File: src/rtl/seg7_pkg.sv
// Shared constants and helpers for the scanned 7-segment display driver.
package seg7_pkg;

    // Supported digit-count range.
    localparam int unsigned DIG_MIN = 2;
    localparam int unsigned DIG_MAX = 8;

    // Active-high gfedcba glyphs, indexed by nibble value (entry 0 is the rightmost).
    localparam logic [15:0][6:0] SEG_LUT = {
        7'h71, 7'h79, 7'h5E, 7'h39, 7'h7C, 7'h77, 7'h6F, 7'h7F,
        7'h07, 7'h7D, 7'h6D, 7'h66, 7'h4F, 7'h5B, 7'h06, 7'h3F
    };

    // Clocks spent on each digit.
    function automatic int unsigned calc_div(input int unsigned fclk_khz,
                                             input int unsigned fdwell_khz);
        return fclk_khz / fdwell_khz;
    endfunction

endpackage

File: src/rtl/hex7seg.sv
// Combinational nibble to active-high gfedcba decoder.
module hex7seg
    import seg7_pkg::*;
(
    input  logic [3:0] nib_i,
    output logic [6:0] seg_o
);

    assign seg_o = SEG_LUT[nib_i];

endmodule

File: src/rtl/seg7_scan_display.sv
// Time-multiplexed N-digit hex display with frame snapshot, LZ blanking, PWM and dead time.
module seg7_scan_display
    import seg7_pkg::*;
#(
    parameter int unsigned N_DIG      = 4,
    parameter int unsigned FCLK_KHZ   = 50000,
    parameter int unsigned FDWELL_KHZ = 1,
    parameter int unsigned PWM_BITS   = 4,
    parameter int unsigned ACTIVE_LOW = 1
) (
    input  logic                  clk,
    input  logic                  rst,
    input  logic [4*N_DIG-1:0]    dat,
    input  logic [N_DIG-1:0]      dp_mask,
    input  logic                  lz_en,
    input  logic                  en,
    input  logic [PWM_BITS-1:0]   bright,
    output logic [N_DIG-1:0]      AN,
    output logic [6:0]            seg,
    output logic                  seg_P,
    output logic                  frame_tick
);

    localparam int unsigned DIV   = calc_div(FCLK_KHZ, FDWELL_KHZ);
    localparam int unsigned PRE_W = $clog2(DIV);
    localparam int unsigned PTR_W = $clog2(N_DIG);
    localparam logic        POL   = (ACTIVE_LOW != 32'd0);

    // Elaboration-time parameter sanity.
    if (N_DIG < DIG_MIN || N_DIG > DIG_MAX) begin : g_bad_ndig
        $error("seg7_scan_display: N_DIG out of range");
    end
    if (DIV < 2) begin : g_bad_div
        $error("seg7_scan_display: DIV must be at least 2");
    end

    logic [PRE_W-1:0]    pre_q,  pre_d;
    logic [PTR_W-1:0]    ptr_q,  ptr_d;
    logic [PWM_BITS-1:0] pwm_q,  pwm_d;
    logic [4*N_DIG-1:0]  sdat_q, sdat_d;
    logic [N_DIG-1:0]    sdp_q,  sdp_d;
    logic                dead_q, dead_d;
    logic [N_DIG-1:0]    an_q,   an_d;
    logic [6:0]          seg_q,  seg_d;
    logic                dp_q,   dp_d;
    logic                ft_q,   ft_d;

    logic                ce_c;
    logic                wrap_c;
    logic [3:0]          nib_c;
    logic                dpsel_c;
    logic [N_DIG-1:0]    sel_c;
    logic                nz_c;
    logic                supp_c;
    logic                on_c;
    logic [6:0]          dec_c;

    // Glyph for the currently selected shadow nibble.
    hex7seg u_dec (
        .nib_i (nib_c),
        .seg_o (dec_c)
    );

    // Next-state for scan counters, snapshot and registered pin drive.
    always_comb begin
        pre_d   = pre_q;
        ptr_d   = ptr_q;
        pwm_d   = pwm_q + PWM_BITS'(1);
        sdat_d  = sdat_q;
        sdp_d   = sdp_q;
        dead_d  = 1'b0;
        ft_d    = 1'b0;
        nib_c   = 4'h0;
        dpsel_c = 1'b0;
        sel_c   = '0;
        nz_c    = 1'b0;

        ce_c   = (pre_q == PRE_W'(DIV - 1));
        wrap_c = (ptr_q == PTR_W'(N_DIG - 1));

        pre_d = ce_c ? '0 : pre_q + PRE_W'(1);
        if (ce_c) begin
            ptr_d  = wrap_c ? '0 : ptr_q + PTR_W'(1);
            dead_d = 1'b1;
            if (wrap_c) begin
                sdat_d = dat;
                sdp_d  = dp_mask;
                ft_d   = 1'b1;
            end
        end

        // Select current digit and detect any nonzero nibble at or above it.
        for (int j = 0; j < int'(N_DIG); j++) begin
            if (PTR_W'(j) == ptr_q) begin
                nib_c    = sdat_q[4*j +: 4];
                dpsel_c  = sdp_q[j];
                sel_c[j] = 1'b1;
            end
            if (PTR_W'(j) >= ptr_q && sdat_q[4*j +: 4] != 4'h0) begin
                nz_c = 1'b1;
            end
        end

        supp_c = lz_en && (ptr_q != '0) && !nz_c;
        on_c   = en && !dead_q && (pwm_q <= bright) && !supp_c;

        an_d  = (on_c ? sel_c : '0) ^ {N_DIG{POL}};
        seg_d = dec_c ^ {7{POL}};
        dp_d  = dpsel_c ^ POL;
    end

    // State and output registers with synchronous reset to inactive levels.
    always_ff @(posedge clk) begin
        if (rst) begin
            pre_q  <= '0;
            ptr_q  <= '0;
            pwm_q  <= '0;
            sdat_q <= '0;
            sdp_q  <= '0;
            dead_q <= 1'b0;
            an_q   <= {N_DIG{POL}};
            seg_q  <= {7{POL}};
            dp_q   <= POL;
            ft_q   <= 1'b0;
        end else begin
            pre_q  <= pre_d;
            ptr_q  <= ptr_d;
            pwm_q  <= pwm_d;
            sdat_q <= sdat_d;
            sdp_q  <= sdp_d;
            dead_q <= dead_d;
            an_q   <= an_d;
            seg_q  <= seg_d;
            dp_q   <= dp_d;
            ft_q   <= ft_d;
        end
    end

    assign AN         = an_q;
    assign seg        = seg_q;
    assign seg_P      = dp_q;
    assign frame_tick = ft_q;

endmodule
File: config.mk
export PLATFORM = ihp-sg13g2
export DESIGN_NAME = seg7_scan_display
export DESIGN_NICKNAME = d
export VERILOG_FILES = /design/src/rtl/seg7_pkg.sv /design/src/rtl/hex7seg.sv /design/src/rtl/seg7_scan_display.sv
export SDC_FILE = /design/constraint.sdc
export NUM_CORES = 1
export LEC_CHECK = 0
export BUFFER_PORTS_ARGS = -buffer_cell sg13g2_buf_2
export CORE_MARGIN = 25
export CORE_UTILIZATION = 45
export CTS_BUF_LIST = sg13g2_buf_4 sg13g2_buf_8
export DETAILED_ROUTE_END_ITERATION = 12
export PLACE_DENSITY = 0.75
export SLEW_MARGIN = 20
export SYNTH_ARGS = -nofsm -noshare
export SYNTH_HDL_FRONTEND = slang
export SYNTH_SLANG_ARGS = --single-unit
File: constraint.sdc
create_clock -name clk -period 1.2 [get_ports clk]
set_clock_uncertainty 0.1 [all_clocks]
set_input_delay 0.18 -clock clk [delete_from_list [all_inputs] [get_ports clk]]
set_output_delay 0.18 -clock clk [all_outputs]
set_load 0.05 [all_outputs]
==> results_dict.tcl <==
set metrics [dict create \
    routed_wl_um 8720 \
    ys_top_cells_by_count "dfrbpq_1, nand2_1, nor2_1" \
    first_global_vias 2263 \
    end_kind "register" \
    n_tap_cell 0 \
    grt_max_degree 9 \
    p_leak_uw 0.293 \
    cts_tree "built" \
    cts_root_buf "buf_4" \
    metal4_usage 0.000953 \
    irDropWorstVdd_mv 6.65 \
    slew_headroom 0.920 \
    fmax_mhz 808 \
    synthTopCellsByArea "dfrbpq_1, nand2_1, nor2_1, a21oi_1, mux4_1" \
    clock_latency_ns 0.24 \
    violations "negative setup slack" \
    setup_slack_ns -0.0369 \
    crit_arrival_ns 1.26 \
    drt-wirelength-per-cell_um 19.8 \
    maxSlewViolCount 0 \
    dr_total_vias 2248 \
    powerDensity_mw_per_mm2 516 \
    die_x_um 155 \
    num_rows 27 \
    io_buffers 40 \
    overflow 0 \
    ys_warn_count 1 \
    drv_fanout 0 \
    finalHoldViolCount 0 \
    r2r_setup_slack_ns -0.04 \
    drt_iter0_markers 129 \
    cts_sinks 56 \
    htree_levels 3 \
    synthToLayoutAreaGrowth_pct 33.0 \
    firstDrtPassIters 4 \
    maxCapViolCount 0 \
    setup_viol 20 \
    synth_cell_types 29 \
    ys_ff_latch 56 \
    ys_seq_area_frac 0.555 \
    synth_top_area_cell "dfrbpq_1" \
    status "complete, but fails checks" \
    synth_cells 277 \
    cts.path.max_buffers 2 \
    diodes 0 \
    grt_busiest_layer "Metal2" \
    grt_pass1_wl_um 13400 \
    fin_crit_ns 1.24 \
    grt_setup_unrepaired "true" \
    metal3_usage 0.0756 \
    drive_gt1_frac 0.247 \
    cts_buffers 9 \
    dieArea_mm2 0.0240 \
    whs_ns 0.0180 \
    syn_area_mm2 0.00494 \
    dp_hpwl_um 6650 \
    crit_type "register to register" \
    drc_errors 0 \
    start_util 0.465 \
    yosysMostFrequentCell "dfrbpq_1" \
    syn_avg_cell_area_um2 17.8 \
    start_kind "register" \
    ant_nets 0 \
    routabilityCongestion 0.507 \
    critPathMaxFanout 7 \
    min_path_type "input pin to register" \
    grt.metal2_usage 0.127 \
    dieHeight_um 155 \
    io_pins 41 \
    synthFlopType "dfrbpq_1" \
    required_ns 1.22 \
    synth_top_area_frac 0.555 \
    tightest_slew_ns 0.201 \
    grt_usage 0.0494 \
    antenna_found_initial 0 \
    viasPerCell 5.10 \
    clk_pin_slew_ns 0.05 \
    power_uw 3390 \
    core_mm2 0.0106 \
    period_share 1.03 \
    finalNetCount 464 \
]
## stage by stage
stage / cells / util / setup slack [ns] / area (um^2) / setup TNS, ns
4_1_cts: 434 / 0.588 / -0.0210 / 6260 / -0.297
5_1_grt: 441 / 0.618 / -0.154 / 6570 / -4.18
3_5_place_dp: 414 / 0.564 / -0.0528 / 6000 / -0.821
3_3_place_gp: 414 / 0.564 / -0.00292 / 6000 / -0.0114
6_report: 441 / 0.618 / -0.0369 / 6570 / -0.538
2_1_floorplan: 332 / - / -0.00489 / 5350 / -0.00489
## power breakdown
group / internal (uW) / total, uW / switching [uW]
Sequential: 2510 / 2520 / 8.72
Combinational: 71.8 / 165 / 93.3
Clock: 295 / 703 / 407
Total: 2880 / 3390 / 509
## worst paths after layout
path                         startpoint                      end  cells past startpoint
setup / recovery    pre_q[1]$_SDFF_PP0_  sdat_q[10]$_SDFFE_PP0P_                      9
hold / removal                   dat[9]   sdat_q[9]$_SDFFE_PP0P_                      3
setup reg to reg    pre_q[1]$_SDFF_PP0_  sdat_q[10]$_SDFFE_PP0P_                      9
hold reg to reg   sdp_q[2]$_SDFFE_PP0P_    sdp_q[2]$_SDFFE_PP0P_                      2
## cells by family (layout without fill, tap and decap cells)
kind of cell | count (synthesis) | count (layout) | share of synthesized area
xor+xnor | 20 | 20 | 0.0588
flops | 56 | 56 | 0.555
mux | 5 | 5 | 0.0386
simple gates | 139 | 139 | 0.238
compound gates | 37 | 37 | 0.0698
buf+inv | 19 | 128 | 0.0375
other cells | 1 | 56 | 0.00147
## sequential cells by signal, summed over array words and instances (netlist names)
signal and flops:
pre_q 16, sdat_q 16, seg 7, AN 4, pwm_q 4, sdp_q 4
ptr_q 2, dead_q 1, frame_tick 1, seg_P 1
## cell usage in the layout (no fill, tap or decap), types with 5 or more instances in the layout
| cell | n |
|---|---|
| nor2_1 | 27 |
| nor2b_1 | 6 |
| buf_2 | 55 |
| nand2_2 | 14 |
| mux4_1 | 5 |
| nand3_1 | 9 |
| nand2_1 | 41 |
| buf_4 | 10 |
| a21oi_1 | 16 |
| xor2_1 | 10 |
| o21ai_1 | 11 |
| a21oi_2 | 7 |
| nand4_1 | 8 |
| tiehi | 56 |
| xnor2_1 | 10 |
| buf_1 | 33 |
| inv_1 | 14 |
| and2_1 | 6 |
| buf_8 | 7 |
| dlygate4sd3_1 | 9 |
| dfrbpq_1 | 53 |
## worst max-delay path, stage by stage, from the launching register on
cell      delay (ns)
dfrbpq_1        0.20
nand4_1         0.12
buf_2           0.11
nor3_2          0.11
buf_2           0.10
nand3_1         0.08
buf_4           0.12
buf_8           0.09
nand2_1         0.05
a21oi_2         0.05
## metal layers
layer	wire length, um	share of wire
Metal2	4870	0.56
Metal3	3650	0.42
Metal4	194	0.022
Metal5	0	0
## area by class of cell
cell class,instances,area [um^2]
sequential,56,2750
clock inverter,7,38.1
inverter,7,38.1
tie,56,406
timing repair buffer,105,1070
fill,522,4060
multi-input combinational,201,2140
clock buffer,9,131
## what timing repair did
action                                  4_1_cts  5_1_grt
endpoints found under the hold margin         2        7
gates resized for setup                       7       45
hold buffers                                  2        7
pin swaps                                     2       14
setup buffers                                 2        0
endpoints found under the setup margin       30       45
Note: power is estimated with default switching activity, not from simulation.
